<file path="src/rtl/mash_pkg.sv">
// Shared definitions for the MASH 1-1-1 frequency-hop sequencer:
// word widths, hop-table entry layout, FSM states and dither LFSR constants.
package mash_pkg;

    localparam int MASH_INT_W   = 4;
    localparam int MASH_FRAC_W  = 16;
    localparam int MASH_DWELL_W = 16;

    // One hop: integer and fractional divider words plus dwell time in cycles
    typedef struct packed {
        logic [MASH_INT_W-1:0]   int_word;
        logic [MASH_FRAC_W-1:0]  frac_word;
        logic [MASH_DWELL_W-1:0] dwell;
    } hop_entry_t;

    typedef enum logic [1:0] {
        IDLE  = 2'd0,
        LOAD  = 2'd1,
        DWELL = 2'd2,
        DONE  = 2'd3
    } seq_state_t;

    // x^16 + x^14 + x^13 + x^11 + 1, right-shifting Fibonacci form:
    // feedback taken from bits 0, 2, 3 and 5
    localparam logic [15:0] LFSR_SEED = 16'hACE1;
    localparam logic [15:0] LFSR_TAPS = 16'h002D;

    function automatic logic [15:0] lfsr_step(input logic [15:0] s);
        return {^(s & LFSR_TAPS), s[15:1]};
    endfunction

endpackage

</file>
<file path="src/rtl/mash_hop_table.sv">
// Hop table register file: one synchronous write port, one combinational
// read port. A read and write to the same entry in one cycle returns the
// old contents. Contents are intentionally not reset.
module mash_hop_table
    import mash_pkg::*;
#(
    parameter int DEPTH = 8,
    parameter int AW    = 3
) (
    input  logic          clk,
    input  logic          we,
    input  logic [AW-1:0] waddr,
    input  hop_entry_t    wdata,
    input  logic [AW-1:0] raddr,
    output hop_entry_t    rdata
);

    hop_entry_t mem [DEPTH];

    // Table write port
    always_ff @(posedge clk) begin
        if (we) begin
            mem[waddr] <= wdata;
        end
    end

    assign rdata = mem[raddr];

endmodule

</file>
<file path="src/rtl/mash_freq_sequencer.sv">
// Frequency-hop controller for the MASH 1-1-1 fractional-N core.
// Steps through a table of {int, frac, dwell} words under start/stop control,
// drives the core inputs and clears the core at the start of each sequence.
// Optional build macro MASH_SEQ_DITHER_EN: dithers mash_in_f[0] with a 16-bit
// LFSR seeded with 16'hACE1 at reset and at each start.
module mash_freq_sequencer
    import mash_pkg::*;
#(
    parameter int DEPTH   = 8,
    parameter int AW      = 3,
    parameter int INT_W   = MASH_INT_W,
    parameter int FRAC_W  = MASH_FRAC_W,
    parameter int DWELL_W = MASH_DWELL_W
) (
    input  logic               clk,
    input  logic               rst,
    input  logic               cfg_we,
    input  logic [AW-1:0]      cfg_addr,
    input  logic [INT_W-1:0]   cfg_int,
    input  logic [FRAC_W-1:0]  cfg_frac,
    input  logic [DWELL_W-1:0] cfg_dwell,
    input  logic [AW-1:0]      last_idx,
    input  logic               loop_en,
    input  logic               start,
    input  logic               stop,
    output logic               busy,
    output logic               done,
    output logic               hop_strb,
    output logic [AW-1:0]      cur_idx,
    output logic [INT_W-1:0]   mash_in_i,
    output logic [FRAC_W-1:0]  mash_in_f,
    output logic               mash_clr_n
);

    localparam logic [AW-1:0] MAX_IDX = AW'(DEPTH - 1);

    seq_state_t         state;
    logic [AW-1:0]      idx;
    logic [AW-1:0]      last_c;
    logic [AW-1:0]      load_idx;
    logic               load_go;
    logic [DWELL_W-1:0] cnt;
    logic [FRAC_W-1:0]  frac_q;
    hop_entry_t         wentry;
    hop_entry_t         rentry;

    assign wentry.int_word  = cfg_int;
    assign wentry.frac_word = cfg_frac;
    assign wentry.dwell     = cfg_dwell;

    mash_hop_table #(
        .DEPTH (DEPTH),
        .AW    (AW)
    ) u_table (
        .clk   (clk),
        .we    (cfg_we),
        .waddr (cfg_addr),
        .wdata (wentry),
        .raddr (load_idx),
        .rdata (rentry)
    );

    assign last_c = (last_idx > MAX_IDX) ? MAX_IDX : last_idx;

    // Decide whether a new word is fetched this cycle and from which entry
    always_comb begin
        load_go  = 1'b0;
        load_idx = '0;
        case (state)
            IDLE: begin
                if (start && !stop) begin
                    load_go = 1'b1;
                end
            end
            DWELL: begin
                if (!stop && cnt <= DWELL_W'(1)) begin
                    if (idx < last_c) begin
                        load_go  = 1'b1;
                        load_idx = idx + 1'b1;
                    end else if (loop_en) begin
                        load_go = 1'b1;
                    end
                end
            end
            default: ;
        endcase
    end

    // Sequencer FSM: new words are registered as the FSM enters LOAD, so
    // hop_strb and the word appear together during the LOAD cycle
    always_ff @(posedge clk) begin
        if (rst) begin
            state      <= IDLE;
            idx        <= '0;
            cnt        <= '0;
            busy       <= 1'b0;
            done       <= 1'b0;
            hop_strb   <= 1'b0;
            cur_idx    <= '0;
            mash_in_i  <= '0;
            frac_q     <= '0;
            mash_clr_n <= 1'b0;
        end else begin
            hop_strb   <= 1'b0;
            done       <= 1'b0;
            mash_clr_n <= 1'b1;
            if (load_go) begin
                state     <= LOAD;
                busy      <= 1'b1;
                idx       <= load_idx;
                cur_idx   <= load_idx;
                mash_in_i <= rentry.int_word;
                frac_q    <= rentry.frac_word;
                cnt       <= (rentry.dwell == '0) ? DWELL_W'(1) : rentry.dwell;
                hop_strb  <= 1'b1;
                // Core clear only on a fresh start, never on a loop wrap
                if (state == IDLE) begin
                    mash_clr_n <= 1'b0;
                end
            end else begin
                case (state)
                    IDLE: ;
                    LOAD: begin
                        if (stop) begin
                            state <= IDLE;
                            busy  <= 1'b0;
                        end else begin
                            state <= DWELL;
                        end
                    end
                    DWELL: begin
                        if (stop) begin
                            state <= IDLE;
                            busy  <= 1'b0;
                        end else if (cnt <= DWELL_W'(1)) begin
                            state <= DONE;
                            busy  <= 1'b0;
                        end else begin
                            cnt <= cnt - 1'b1;
                        end
                    end
                    DONE: begin
                        state <= IDLE;
                        done  <= !stop;
                    end
                    default: state <= IDLE;
                endcase
            end
        end
    end

`ifdef MASH_SEQ_DITHER_EN
    logic [15:0] lfsr;
    logic        dith_on;

    // Dither LFSR: free-running, reseeded on each accepted start; dithering
    // begins with the first applied word so reset outputs stay at zero
    always_ff @(posedge clk) begin
        if (rst) begin
            lfsr    <= LFSR_SEED;
            dith_on <= 1'b0;
        end else if (load_go && state == IDLE) begin
            lfsr    <= LFSR_SEED;
            dith_on <= 1'b1;
        end else begin
            lfsr    <= lfsr_step(lfsr);
        end
    end

    assign mash_in_f = {frac_q[FRAC_W-1:1], frac_q[0] ^ (lfsr[0] & dith_on)};
`else
    assign mash_in_f = frac_q;
`endif

endmodule

</file>
<file path="config.mk">
export PLATFORM = ihp-sg13g2
export DESIGN_NAME = mash_freq_sequencer
export DESIGN_NICKNAME = d
export VERILOG_FILES = /design/src/rtl/mash_pkg.sv /design/src/rtl/mash_hop_table.sv /design/src/rtl/mash_freq_sequencer.sv
export SDC_FILE = /design/constraint.sdc
export NUM_CORES = 1
export LEC_CHECK = 0
export BUFFER_PORTS_ARGS = -buffer_cell sg13g2_buf_2
export CAP_MARGIN = 10
export CORE_MARGIN = 30
export CORE_UTILIZATION = 30
export CTS_CLUSTER_DIAMETER = 150
export DETAILED_ROUTE_END_ITERATION = 7
export PLACE_DENSITY = 0.49
export SETUP_SLACK_MARGIN = 0.2
export SLEW_MARGIN = 20
export SYNTH_ARGS = -nofsm -noshare
export SYNTH_HDL_FRONTEND = slang
export SYNTH_SLANG_ARGS = --single-unit
</file>
<file path="constraint.sdc">
create_clock -name clk -period 1.9 [get_ports clk]
set_input_delay 0.095 -clock clk [delete_from_list [all_inputs] [get_ports clk]]
set_output_delay 0.095 -clock clk [all_outputs]
set_load 0.03 [all_outputs]
</file>
; ---- Yosys cells after proc, flatten, opt, wreduce, memory -nomap -nowiden
; Memories as Yosys holds them, arrays and structs flattened.
; Cells that the tools add are included.
; Widths: inputs -> output; s select.
[op_classes]
add_sub_neg = 2
magnitude_cmp = 2
n_eq_ne = 8
muxes = 28
n_bitwise = 1
reduce_logical = 15
[op_table]
columns = operator, n
row1 = $mux 16, 5
row2 = $le 16x1->1 const B, 1
row3 = $logic_not 16->1, 1
row4 = $sub 16x1->16 const B, 1
row5 = $mux 1, 14
row6 = $mux 3, 3
row7 = $mux 2, 3
row8 = $ne 3x3->1 const B, 2
row9 = $pmux 2 s3, 1
row10 = $reduce_and 3->1, 2
row11 = $reduce_bool 3->1, 2
row12 = $eq 2x2->1 const B, 2
row13 = $ne 4x4->1 const B, 1
row14 = $pmux 1 s2, 2
row15 = $reduce_and 2->1, 2
row16 = $reduce_bool 4->1, 1
row17 = $add 3x1->3 const B, 1
row18 = $lt 3x3->1, 1
row19 = $reduce_or 3->1, 1
row20 = $eq 2x1->1 const B, 1
row21 = $logic_and 1x1->1, 2
row22 = $logic_not 2->1, 1
row23 = $ne 2x1->1 const B, 1
row24 = $ne 2x2->1 const B, 1
row25 = 4 further kinds, 4
[totals]
register_bits = 45
ramBits = 288
inputBits = 48
output_inout_bits = 27
elab_cells = 67
n_memories = 1
[memory_table]
columns = name, words, width, read_ports, rd_clocked_by_memory_dff, write_ports, line
row1 = u_table.mem, 8, 36, 1, 0, 1, mash_hop_table.sv:18  ; hop_entry_t mem [DEPTH];

; ---- Logic depth before layout (Yosys ltp)
; Gate-level depths: netlist (run 1).
; An unclocked memory read counts as a cell.
[logic_depth]
depth_word = 8
mapped_depth = 13
mapped_depth_nobuf = 8

; ---- By module
; From an unflattened synthesis (run 1), not the netlist that was laid out.
[hier_totals]
hier_cells = 1063
hier_area_um2 = 28649.2
[by_module_without_submodules]
columns = module, n_inst, cells_each, area_per_inst_um2, seq_area_each_um2
row1 = mash_hop_table, 1, 787, 24251.3, 14108.8
row2 = mash_freq_sequencer, 1, 276, 4398.0, 2204.5

; ---- Worst setup path before layout (run 1)
; Ideal clock, no wire load.
[synth_path]
path_type = register -> register
start = reg idx[2]
end = reg cnt[0]
setup_ns = 0.129
arrival_time_ns = 1.492
t_required_ns = 1.771
setup_slack_ns = 0.279
path_stages_with_launch = 10
n_path_buf = 2
synth_period_minus_slack_ns = 1.621
path_cell_list = dfrbpq_1 > buf_2 > buf_1 > mux2_1 > o21ai_1 > and4_1 > a22oi_1 > nor4_2 > nand4_1 > o21ai_1
[synth_between]
elab_chain_len = 8
elab_cells_between_ends = 16
cone_classes = 1 x add/sub / 1 x order compare / 2 x eq/ne / 8 x mux / 3 x reduce/logical / 1 x memory
[synth_rtl]
columns = item, line
row1 = "start, declared", mash_freq_sequencer.sv:38  ; logic [AW-1:0] idx;
row2 = "start signal, assigned", mash_freq_sequencer.sv:110  ; idx <= load_idx;
row3 = $add 3x1->3 / $lt 3x3->1 (equally long branches), "mash_freq_sequencer.sv:79, mash_freq_sequencer.sv:77"
row4 = $mux 3, mash_freq_sequencer.sv:77  ; if (idx < last_c) begin
row5 = $mux 3, mash_freq_sequencer.sv:76  ; if (!stop && cnt <= DWELL_W'(1)) begin
row6 = $mux 3, mash_freq_sequencer.sv:69  ; case (state)
row7 = $mem_v2 8x36, n/a
row8 = $logic_not 16->1, mash_freq_sequencer.sv:114  ; cnt <= (rentry.dwell == '0) ? DWELL_W'(1) : rentry.dwell;
row9 = $mux 16, mash_freq_sequencer.sv:114
row10 = $mux 16, mash_freq_sequencer.sv:107  ; if (load_go) begin
row11 = "end signal, assigned", mash_freq_sequencer.sv:114
row12 = "end signal, assigned", mash_freq_sequencer.sv:139  ; cnt <= cnt - 1'b1;
row13 = "end, declared", mash_freq_sequencer.sv:42  ; logic [DWELL_W-1:0] cnt;
; Parallel ways exist; a longest one is shown, timed or not.
; A chain may end at the register's enable or synchronous reset.

; ---- Worst setup path in the final report (run 1)
[layout_path]
start = reg cnt[4]
end = reg cnt[0]
[layout_between]
elab_chain_len = 8
elab_cells_between_ends = 14
cone_classes = 1 x order compare / 2 x eq/ne / 6 x mux / 4 x reduce/logical / 1 x memory
[layout_rtl]
columns = item, line
row1 = $le 16x1->1 (*), "mash_freq_sequencer.sv:76, mash_freq_sequencer.sv:135"
row2 = $logic_and 1x1->1, mash_freq_sequencer.sv:76
row3 = $mux 3, mash_freq_sequencer.sv:76
row4 = $mux 3, mash_freq_sequencer.sv:69
row5 = $mem_v2 8x36, n/a
row6 = $logic_not 16->1, mash_freq_sequencer.sv:114
row7 = $mux 16, mash_freq_sequencer.sv:114
row8 = $mux 16, mash_freq_sequencer.sv:107
; Every way passes the cells marked *; elsewhere a longest branch is shown, timed or not.

==> out/qor.yml, run 1 <==
detailed_routing:
  num_vias: 10900
  route.antenna.remaining_nets: 0
  finalWirelength_um: 61300
  wl_per_cell_um: 32.5
  routed_via_density: 5.80
  dr.pass1.iters: 5
  detail_route.iter0.violations: 556
  number_of_remaining_drc_errors: 0
outcome:
  outcome: "completed"
synthesis:
  yosys-top-cells-count: "sg13g2_dfrbpq_1, sg13g2_mux2_1, sg13g2_buf_1, sg13g2_nand2_1, sg13g2_o21ai_1"
  synth_top_flop_cell: "sg13g2_dfrbpq_1"
  synth.top_cells.by_area: "sg13g2_dfrbpq_1, sg13g2_mux2_1, sg13g2_o21ai_1"
  synthesis.area_um2: 28600
  yosys_top_cell_area_share: 0.571
  post-synth-top-area-cell: "sg13g2_dfrbpq_1"
  synthesis.area_per_instance_um2: 21.5
  netlist_instances: 1329
  yosys_warnings: 1
  yosysSeqAreaShare: 0.571
  yosys.cell_count.top_type: "sg13g2_dfrbpq_1"
  ys_types: 35
  synth_seq_cells: 333
global_route:
  groute.usage.overall: 0.0584
  grt_overflow_total: 0
  vias_in_the_first_global_route: 12000
  initial_antenna_violation_count: 0
  grt_start_max_net_pins: 9
  grt_first_pass_wirelength_um: 91200
sta:
  timing.clock.skew_ns: 0.00913
  report.final.hold_viol_count: 0
  finalHoldWorstSlack_ns: 0.0471
  fin_setup_tns_ns: 0
  fanout_violations: 0
  slew_at_the_pin_closest_to_its_max_slew_limit_ns: 0.458
  finalMaxSlewViolations: 0
  final_critical_path_setup_slack_ns: 0.0892
  fmax_ghz: 0.552
  finalWorstPathRequiredPeriod_ns: 1.81
  grt_setup_unrepaired: "yes"
  post-route-period-util: 0.953
  finalSetupViolations: 0
  slew_headroom: 0.817
clock_network:
  clk_root_buffer_cell: "sg13g2_buf_16"
  tritoncts: "done"
  cts_buffers: 52
  cts.reportedPaths.clkPinSlew_ns: 0.03
  cts_num_sinks: 333
  insertion_delay_ns: 0.29
  cts.htree.levels: 3
  clockBufferDepth: 3
floorplanning:
  die-area_um2: 136000
  nWellTaps: 0
  chipWidth_um: 369
  initial_utilization: 0.303
  design.core.area_um2: 94400
  rows: 81
  top_level_ports: 75
  die_height_um: 369
critical_path:
  critical_path.n_buffers_inverters: 3
  crit_path_top_delay_cell: "sg13g2_nand4_1"
  timing.critical_path.from_type: "flop"
  cp-end-kind: "flop"
  cells_along_the_critical_path: "nor4_2 > nand4_1 > buf_2 > nor2_2 > buf_8 > buf_1 > and4_1 > a22oi_1 > nor4_2 > nand4_1 > o21ai_1"
  timing.critical_path.required_ns: 2.06
  critPathMaxStageDelay_ns: 0.21
  worst-setup-path-type: "flop to flop"
  critical_path_arrival_ns: 1.97
  cpLargestDelayFamily: "simple AND/OR/NAND/NOR gates"
  timing.critical_path.fanout_max: 4
final_layout:
  layout.core_utilization: 0.382
  multi_input_comb_area_um2: 11200
  areaGrowthSynthToFinish_pct: 26.0
  layout.nets: 1927
  fillers: 5757
  layout.area.seq_um2: 16300
  final_layout_size_suffix_gt1_frac: 0.154
  insertedDiodeCount: 0
  final_design_area_no_fill_um2: 36000
hold_path:
  worst_hold_path_type: "input pin to flop"
power_and_ir_drop:
  ir_drop_uv: 8510
  pwr_density_cell_nw_per_um2: 561
  total_leakage_power_nw: 3890
placement:
  global_placement_routability_congestion: 0.486
  buffer_ports.inserted: 74
  place_area_um2: 32100
  dp_slack_ns: -0.0736
  hpwlAfterDp_um: 46000
run:
  max-cap-violations: 0
[placed cells by master, fill, tap and decap left out, drive strengths merged]
cell type    synthesis  layout
nor4                12      12
dfrbpq             333     333
or3                  2       2
nand3               25      25
a21oi               38      38
mux4                21      21
nand3b               6       6
and2                 8       8
a21o                 5       5
a221oi              31      31
and4                 6       6
inv                 36      36
xor2                 3       3
nor3                27      27
nand4               14      14
o21ai               99      99
buf                132     349
nor2b                7       7
dlygate4sd3          0       6
xnor2                4       4
nor2                62      62
a22oi               22      22
and3                 1       1
mux2               297     297
tiehi                1     333
nand2b              32      32
nand2              100     100
or2                  5       5
[final timing paths]
kind | startpoint | end | slack, ns | cells past startpoint
setup / recovery | cnt[4] | cnt[0] | 0.09 | 11
hold / removal | start | state[0] | 0.05 | 3
setup reg to reg | cnt[4] | cnt[0] | 0.09 | 11
hold reg to reg | u_table.mem[3][24] | u_table.mem[3][24] | 0.30 | 2
[registers in the layout (all words and copies together) (netlist names)]
register / flops
state: 2
mash_in_f: 16
u_table.mem: 288
hop_strb: 1
mash_clr_n: 1
busy: 1
done: 1
idx: 3
mash_in_i: 4
cnt: 16
[worst min-delay path, stage by stage]
cell	delay, ns
sg13g2_buf_2	0.06
sg13g2_nand3b_1	0.06
sg13g2_a21oi_1	0.07
[cell families (layout without fill, tap and decap cells)]
logic type,after synthesis,count (layout),synth area share
muxes,318,318,0.217
AOI/OAI and AO/OA,195,195,0.0702
buffers and inverters,168,391,0.0446
and+or+nand+nor,307,307,0.0935
xor gates and xnor gates,7,7,0.00356
other,1,333,0.000254
DFF,333,333,0.571
[power by group]
group	switching [W]	internal, W
registers	0.000466	0.0112
logic	0.000737	0.00103
clock network	0.00223	0.00451
total	0.00343	0.0167
[layer usage]
layer	wire (um)	global-route usage	up-vias
Metal5	0	0	-
Metal2	30400	0.131	5015
Metal3	30100	0.105	151
Metal4	799	0	0
Metal1	-	-	5766
[per-stage QoR]
| stage | instances | total power, W |
|---|---|---|
| after floorplan | 1661 | 0.0129 |
| after global placement | 1767 | 0.0134 |
| after detailed placement | 1767 | 0.0134 |
| after CTS | 1859 | 0.0203 |
| after global routing | 1884 | 0.0208 |
| final | 1884 | 0.0202 |
[layout make-up]
| cell class | count | area share |
|---|---|---|
| sequential | 333 | 0.453 |
| multi-input combinational | 827 | 0.312 |
| timing repair buffer | 296 | 0.0880 |
| clock buffer | 59 | 0.0743 |
| tie | 333 | 0.0671 |
| inverter | 36 | 0.00549 |
[timing repair]
item,4_1_cts,5_1_grt
gates resized for setup,57,52
setup buffers,29,23
pin swaps,34,39
setup endpoints to repair,36,37
hold buffers,4,2
hold endpoints to repair,6,2
Power figures use the tool's default switching activity.
==> inputs of run 2 (changes only) <==
- ABC_AREA: unset -> 1
==> run 2 against run 1 <==
The flow now finishes with violations (setup timing). Routed wire length increased by 8.1%. Combinational power rose by 3%. Worst setup slack worse by 0.11 ns. Sequential power is essentially flat. Count of clock-buffer cells in the layout decreased by 1. Critical path type unchanged. Highest routed layer unchanged.
==> out/qor.yml, run 2 <==
synthesis:
  synth.top_cells.by_area: "sg13g2_dfrbpq_1, sg13g2_nand2_1, sg13g2_o21ai_1"  # was sg13g2_dfrbpq_1, sg13g2_mux2_1, sg13g2_o21ai_1
  synth_top_flop_cell: "sg13g2_dfrbpq_1"  # unchanged
  synth_seq_cells: 333  # unchanged
  post-synth-top-area-cell: "sg13g2_dfrbpq_1"  # unchanged
  synthesis.area_per_instance_um2: 15.1  # was 21.5 um^2
  netlist_instances: 1944  # was 1329
  yosys_top_cell_area_share: 0.554  # was 0.571
  yosys.cell_count.top_type: "sg13g2_nand2_1"  # was sg13g2_dfrbpq_1
  yosysSeqAreaShare: 0.554  # was 0.571
  synthesis.area_um2: 29400  # was 28600 um^2
  ys_types: 30  # was 35
  yosys_warnings: 1  # unchanged
  yosys-top-cells-count: "sg13g2_nand2_1, sg13g2_o21ai_1, sg13g2_dfrbpq_1, sg13g2_nor2_1, sg13g2_inv_1"  # was sg13g2_dfrbpq_1, sg13g2_mux2_1, sg13g2_buf_1, sg13g2_nand2_1, sg13g2_o21ai_1
floorplanning:
  initial_utilization: 0.304  # was 0.303
  design.core.area_um2: 96900  # was 94400 um^2
  die_height_um: 373  # was 369 um
  chipWidth_um: 373  # was 369 um
  die-area_um2: 139000  # was 136000 um^2
  rows: 82  # was 81
  top_level_ports: 75  # unchanged
  nWellTaps: 0  # unchanged
power_and_ir_drop:
  pwr_density_cell_nw_per_um2: 516  # was 561 nW/um^2
  clock_power_share: 0.334  # about the same
  ir_drop_uv: 14900  # was 8510 uV
  power.share.switching: 0.182  # was 0.170
  power_report.internal_total_w: 0.0162  # was 0.0167 W
  net-switching-power_w: 0.00361  # was 0.00343 W
  total_leakage_power_nw: 3870  # was 3890 nW
  power.share.sequential: 0.574  # was 0.578
  power_frac_comb: 0.092  # was 0.088
detailed_routing:
  num_vias: 13800  # was 10.9k
  dr.pass1.iters: 4  # was 5
  detail_route.iter0.violations: 515  # was 556
  number_of_remaining_drc_errors: 0  # unchanged
  route.antenna.remaining_nets: 0  # unchanged
  finalWirelength_um: 66200  # was 61300 um
  routed_via_density: 5.27  # was 5.80
  wl_per_cell_um: 25.3  # was 32.5 um
final_layout:
  insertedDiodeCount: 0  # unchanged
  mostFrequentLayoutCell: "sg13g2_nand2_1"  # was sg13g2_tiehi
  final_design_area_no_fill_um2: 38400  # was 36000 um^2
  registers.top_by_ff_count: "u_table.mem"  # unchanged
  final_layout_size_suffix_gt1_frac: 0.139  # was 0.154
  largest_reg_flops: 288  # unchanged
  commonest_cells_after_routing_fill_and_taps_aside: "sg13g2_nand2_1, sg13g2_o21ai_1, sg13g2_tiehi"  # was sg13g2_tiehi, sg13g2_dfrbpq_1, sg13g2_mux2_1
  layout.nets: 2662  # was 1927
  areaGrowthSynthToFinish_pct: 30.4  # was 26.0%
  post_layout_nonfiller_instances: 2619  # was 1884
critical_path:
  worst_r2r_endpoint: "cnt[7]"  # was cnt[0]
  reg2regPathDepth: 25  # was 11
  worst-setup-path-type: "flop to flop"  # unchanged
  crit-reg2reg-launch: "cnt[5]"  # was cnt[4]
  worst-r2r-setup-slack_ns: -0.02  # was 0.09 ns
  timing.critical_path.from_type: "flop"  # unchanged
  cp-end-kind: "flop"  # unchanged
  timing.critical_path.required_ns: 2.06  # about the same
  critical_path_arrival_ns: 2.08  # was 1.97 ns
  timing.critical_path.fanout_max: 2  # was 4
global_route:
  grt_first_pass_wirelength_um: 101000  # was 91200 um
  vias_in_the_first_global_route: 14600  # was 12.0k
  grt_overflow_total: 0  # unchanged
  grt_start_max_net_pins: 9  # unchanged
  groute.usage.overall: 0.0622  # was 0.0584
  initial_antenna_violation_count: 0  # unchanged
sta:
  report.final.hold_viol_count: 0  # unchanged
  slew_headroom: 0.830  # was 0.817
  post-route-period-util: 1.01  # was 0.953
  finalMaxSlewViolations: 0  # unchanged
  fanout_violations: 0  # unchanged
  finalWorstPathRequiredPeriod_ns: 1.92  # was 1.81 ns
  timing.clock.skew_ns: 0.00775  # was 0.00913 ns
  grt_setup_unrepaired: "yes"  # unchanged
  fmax_ghz: 0.522  # was 0.552 GHz
  finalSetupViolations: 1  # was 0
  slew_at_the_pin_closest_to_its_max_slew_limit_ns: 0.427  # was 0.458 ns
  fin_setup_tns_ns: -0.0171  # was 0 ns
  final_critical_path_setup_slack_ns: -0.0171  # was 0.0892 ns
clock_network:
  insertion_delay_ns: 0.29  # about the same
  clk_root_buffer_cell: "sg13g2_buf_16"  # unchanged
  clockBufferDepth: 3  # unchanged
  cts_buffers: 51  # was 52
  cts.reportedPaths.clkPinSlew_ns: 0.02  # was 0.03 ns
  tritoncts: "done"  # unchanged
  cts.htree.levels: 3  # unchanged
  cts_num_sinks: 333  # unchanged
placement:
  global_placement_routability_congestion: 0.489  # was 0.486
  place_inst: 2472  # was 1767
  place_area_um2: 33700  # was 32100 um^2
  hpwlAfterDp_um: 50600  # was 46000 um
  buffer_ports.inserted: 74  # unchanged
outcome:
  failed_checks: "setup timing"
  outcome: "complete, but fails checks"  # was completed
hold_path:
  hold_path_startpoint: "start"  # unchanged
  timing.hold.worst_path_depth: 3  # unchanged
  worst_hold_path_type: "input pin to flop"  # unchanged
  timing.hold.worst_endpoint: "state[0]"  # unchanged
run:
  max-cap-violations: 0  # unchanged
-- run 2: cell count changes after synthesis, moves of 28 or more --
cell,previous run,this run
sg13g2_o21ai_1,99,383
sg13g2_nor2_1,58,172
sg13g2_nand2b_1,31,86
sg13g2_nand2_1,99,494
sg13g2_nand3_1,25,53
sg13g2_inv_1,36,143
sg13g2_a221oi_1,31,3
sg13g2_mux2_1,297,0
-- run 2: timing repair --
item | in CTS | in global routing
hold endpoints to repair | 41 | 3
setup buffers | 29 | 22
gates resized for setup | 71 | 117
endpoints found under the setup margin | 31 | 38
hold buffers | 37 | 1
pin swaps | 28 | 44
-- run 2: worst max-delay path by stage --
stage                        start     end  cells after the start
after detailed placement  state[1]  cnt[0]                     19
after CTS                   cnt[6]  cnt[0]                     21
after global routing        cnt[5]  cnt[0]                     22
after floorplan             cnt[1]  cnt[0]                     20
final                       cnt[5]  cnt[7]                     25
after global placement      idx[0]  cnt[0]                     18
-- run 2: area by class of cell --
cell class	instances	area, um^2
inverters	146	831
repair buffers	412	4770
fillers	6146	58500
tie cells	333	2420
clock buffers	58	2610
flip-flops and latches	333	16300
multi-input cells	1337	11400
-- run 2: layer usage --
metal | track usage | vias to the layer above | part of all wire | wire, um
Metal1 | - | 7544 | - | -
Metal2 | 0.143 | 6139 | 0.52 | 34600
Metal3 | 0.109 | 121 | 0.47 | 31000
Metal4 | 0.0000302 | 0 | 0.0099 | 654
Metal5 | 0 | - | 0 | 0
-- run 2: power groups by stage --
stage	registers [W]	logic [W]	clock network (W)
3_5_place_dp	0.0115	0.00167	0
5_1_grt	0.0115	0.00207	0.00697
2_1_floorplan	0.0113	0.00118	0
4_1_cts	0.0114	0.00176	0.00670
6_report	0.0114	0.00182	0.00662
3_3_place_gp	0.0114	0.00164	0
-- run 2: kinds of logic (layout without fill, tap and decap cells) --
kind of cell | Yosys count | after routing | synth area share
DFF | 333 | 333 | 0.554
buffers and inverters | 273 | 616 | 0.0668
and+or+nand+nor | 864 | 864 | 0.229
AOI/OAI and AO/OA | 466 | 466 | 0.146
xor gates and xnor gates | 7 | 7 | 0.00345
other | 1 | 333 | 0.000247
-- run 2: metrics by stage --
stage                      util  worst slack, ns  hold slack [ns]  power [W]
after global placement    0.348           0.0797            0.261     0.0131
after detailed placement  0.348           0.0532            0.262     0.0131
final                     0.396          -0.0171           0.0787     0.0198
after floorplan               -            0.299            0.156     0.0125
after CTS                 0.387            0.121          -0.0388     0.0199
after global routing      0.396           -0.112           0.0535     0.0205
-- run 2: critical path, stage by stage (launching register included) --
cell and delay (ns):
sg13g2_dfrbpq_2 0.18, sg13g2_nor2_2 0.07, sg13g2_buf_1 0.08, sg13g2_buf_1 0.06, sg13g2_buf_1 0.06, sg13g2_buf_1 0.06
sg13g2_buf_1 0.06, sg13g2_buf_1 0.06, sg13g2_buf_1 0.06, sg13g2_buf_1 0.07, sg13g2_buf_1 0.07, sg13g2_buf_1 0.07
sg13g2_buf_1 0.06, sg13g2_buf_1 0.06, sg13g2_buf_1 0.06, sg13g2_buf_1 0.06, sg13g2_buf_1 0.06, sg13g2_buf_1 0.06
sg13g2_buf_1 0.06, sg13g2_buf_1 0.07, sg13g2_buf_2 0.07, sg13g2_a21oi_2 0.06, sg13g2_o21ai_1 0.11, sg13g2_o21ai_1 0.06
sg13g2_nand2_1 0.04, sg13g2_o21ai_1 0.05
==> inputs of run 3 (changes only) <==
- REMOVE_ABC_BUFFERS: unset -> 1
==> run 3 against run 2 <==
The run now ends clean. Sequential cell count unchanged. Clock skew fell by 0.0032 ns. Largest power group unchanged. Clock power about the same. Non-clock buffer count decreased by 12. Critical endpoint is now cnt[0]. Register-to-register slack improved by 0.09 ns. Critical path depth fell by 4. Maximum frequency rose by 5.0%. Count of clock-buffer cells in the layout is the same. Die area is the same.
==> out/qor.yml, run 3 (same netlist as run 2, synthesis figures left out) <==
placement:
  hpwlAfterDp_um: 50000  # was 50600 um
  global_placement_routability_congestion: 0.491  # was 0.489
  buffer_ports.inserted: 74  # unchanged
global_route:
  groute.usage.overall: 0.0607  # was 0.0622
  grt_first_pass_wirelength_um: 98900  # was 101000 um
  vias_in_the_first_global_route: 14400  # was 14.6k
  grt_overflow_total: 0  # unchanged
  globalRoutemetal3Util: 0.105  # was 0.109
  initial_antenna_violation_count: 0  # unchanged
  grt_start_max_net_pins: 9  # unchanged
  grt_use_metal2: 0.141  # was 0.143
  grt_most_used_layer: "Metal2"  # unchanged
  grt.metal4_usage: 0  # was 0.0000302
critical_path:
  worst-setup-path-type: "flop to flop"  # unchanged
  timing.critical_path.from_type: "flop"  # unchanged
  timing.critical_path.required_ns: 2.06  # about the same
  cp-end-kind: "flop"  # unchanged
  critical_path_arrival_ns: 1.98  # was 2.08 ns
  timing.critical_path.fanout_max: 4  # was 2
power_and_ir_drop:
  net-switching-power_w: 0.00361  # about the same
  clock_power_share: 0.335  # was 0.334
  ir_drop_uv: 12700  # was 14900 uV
  total_leakage_power_nw: 3880  # was 3870 nW
  pwr_density_cell_nw_per_um2: 516  # about the same
  power.share.switching: 0.182  # about the same
  power_report.internal_total_w: 0.0162  # about the same
  power.share.sequential: 0.574  # about the same
  power_frac_comb: 0.091  # was 0.092
final_layout:
  layout.area.seq_um2: 16300  # unchanged
  commonest_cells_after_routing_fill_and_taps_aside: "sg13g2_nand2_1, sg13g2_o21ai_1, sg13g2_tiehi"  # unchanged
  largest_reg_flops: 288  # unchanged
  fillers: 6119  # was 6146
  areaGrowthSynthToFinish_pct: 30.5  # was 30.4%
  registers.top_by_ff_count: "u_table.mem"  # unchanged
  multi_input_comb_area_um2: 11400  # about the same
  insertedDiodeCount: 0  # unchanged
  layout.nets: 2650  # was 2662
  layout.core_utilization: 0.397  # was 0.396
  mostFrequentLayoutCell: "sg13g2_nand2_1"  # unchanged
  final_layout_size_suffix_gt1_frac: 0.144  # was 0.139
clock_network:
  cts_num_sinks: 333  # unchanged
  cts_buffers: 51  # unchanged
  clockBufferDepth: 3  # unchanged
  insertion_delay_ns: 0.28  # was 0.29 ns
  tritoncts: "done"  # unchanged
  cts.reportedPaths.clkPinSlew_ns: 0.03  # was 0.02 ns
  cts.htree.levels: 3  # unchanged
  clk_root_buffer_cell: "sg13g2_buf_16"  # unchanged
sta:
  timing.clock.skew_ns: 0.00456  # was 0.00775 ns
  slew_headroom: 0.809  # was 0.830
  report.final.hold_viol_count: 0  # unchanged
  grt_setup_unrepaired: "yes"  # unchanged
  finalSetupViolations: 0  # was 1
  finalHoldWorstSlack_ns: 0.0367  # was 0.0787 ns
  fanout_violations: 0  # unchanged
  slew_at_the_pin_closest_to_its_max_slew_limit_ns: 0.478  # was 0.427 ns
  fmax_ghz: 0.548  # was 0.522 GHz
  finalWorstPathRequiredPeriod_ns: 1.83  # was 1.92 ns
  post-route-period-util: 0.961  # was 1.01
  finalMaxSlewViolations: 0  # unchanged
detailed_routing:
  routed_via_density: 5.32  # was 5.27
  finalWirelength_um: 65800  # was 66200 um
  route.antenna.remaining_nets: 0  # unchanged
  detail_route.iter0.violations: 468  # was 515
  wl_per_cell_um: 25.2  # was 25.3 um
  dr.pass1.iters: 4  # unchanged
  num_vias: 13900  # was 13.8k
  number_of_remaining_drc_errors: 0  # unchanged
floorplanning:
  die-area_um2: 139000  # unchanged
  design.core.area_um2: 96900  # unchanged
  rows: 82  # unchanged
  top_level_ports: 75  # unchanged
  nWellTaps: 0  # unchanged
  die_height_um: 373  # unchanged
  chipWidth_um: 373  # unchanged
  initial_utilization: 0.304  # unchanged
hold_path:
  worst_hold_path_type: "input pin to flop"  # unchanged
run:
  max-cap-violations: 0  # unchanged
outcome:
  outcome: "completed"  # was complete, but fails checks
==> run 3: layout make-up <==
cell class,count,share of cell area
multi-input cells,1337,0.298
tie cells,333,0.0629
flip-flops and latches,333,0.425
inverters,146,0.0213
clock buffers,58,0.0679
repair buffers,400,0.125
==> run 3: worst paths after layout <==
kind	from	slack [ns]	endpoint	depth (start not counted)
min reg2reg	u_table.mem[5][3]	0.28	u_table.mem[5][3]	2
max	cnt[10]	0.07	cnt[0]	21
min	cfg_dwell[4]	0.04	u_table.mem[7][4]	3
max reg2reg	cnt[10]	0.07	cnt[0]	21
==> run 3: power by group through the flow <==
stage | clock (W) | sequential [W] | combinational [W]
after floorplan | 0 | 0.0113 | 0.00117
after global placement | 0 | 0.0114 | 0.00163
after detailed placement | 0 | 0.0115 | 0.00166
after CTS | 0.00673 | 0.0114 | 0.00174
after global routing | 0.00699 | 0.0115 | 0.00206
final | 0.00663 | 0.0114 | 0.00180
==> run 3: metrics by stage <==
step,setup WS (ns),instances,cell area [um^2],total power (W),TNS [ns]
finish,0.0745,2607,38400,0.0198,0
global route,-0.0861,2607,38400,0.0205,-0.102
CTS,0.0579,2582,37200,0.0199,0
detailed placement,-0.0897,2482,33800,0.0131,-0.134
global placement,-0.0881,2481,33800,0.0131,-0.0991
floorplan,-2.72,2149,30700,0.0125,-91.48
==> run 3: worst max-delay path: stages, from the launching register on <==
cell,delay (ns)
sg13g2_dfrbpq_2,0.18
sg13g2_nor2_2,0.07
sg13g2_nand2_2,0.07
sg13g2_nor2_2,0.08
sg13g2_nand3_1,0.09
sg13g2_buf_4,0.10
sg13g2_nor3_2,0.16
sg13g2_buf_8,0.13
sg13g2_buf_8,0.08
sg13g2_buf_2,0.07
sg13g2_nand2b_1,0.06
sg13g2_nand2_1,0.05
sg13g2_nor2_2,0.04
sg13g2_nor2_2,0.06
sg13g2_nor2_2,0.06
sg13g2_nor2_2,0.06
sg13g2_nand2_2,0.05
sg13g2_nor2_2,0.07
sg13g2_nand2_2,0.06
sg13g2_nand2_2,0.03
sg13g2_nand2_2,0.05
sg13g2_a21oi_2,0.06
==> run 3: layer usage <==
| metal | wire [um] | vias to the layer above |
|---|---|---|
| Metal1 | - | 7539 |
| Metal4 | 463 | 0 |
| Metal2 | 35000 | 6225 |
| Metal3 | 30300 | 111 |
| Metal5 | 0 | - |
==> run 3: repair_timing <==
item	in CTS	in global routing
hold buffers	37	0
endpoints found under the setup margin	36	37
hold endpoints to repair	39	0
setup buffers	5	25
resized for setup	36	159
cloned	0	0
pin swaps	2	42
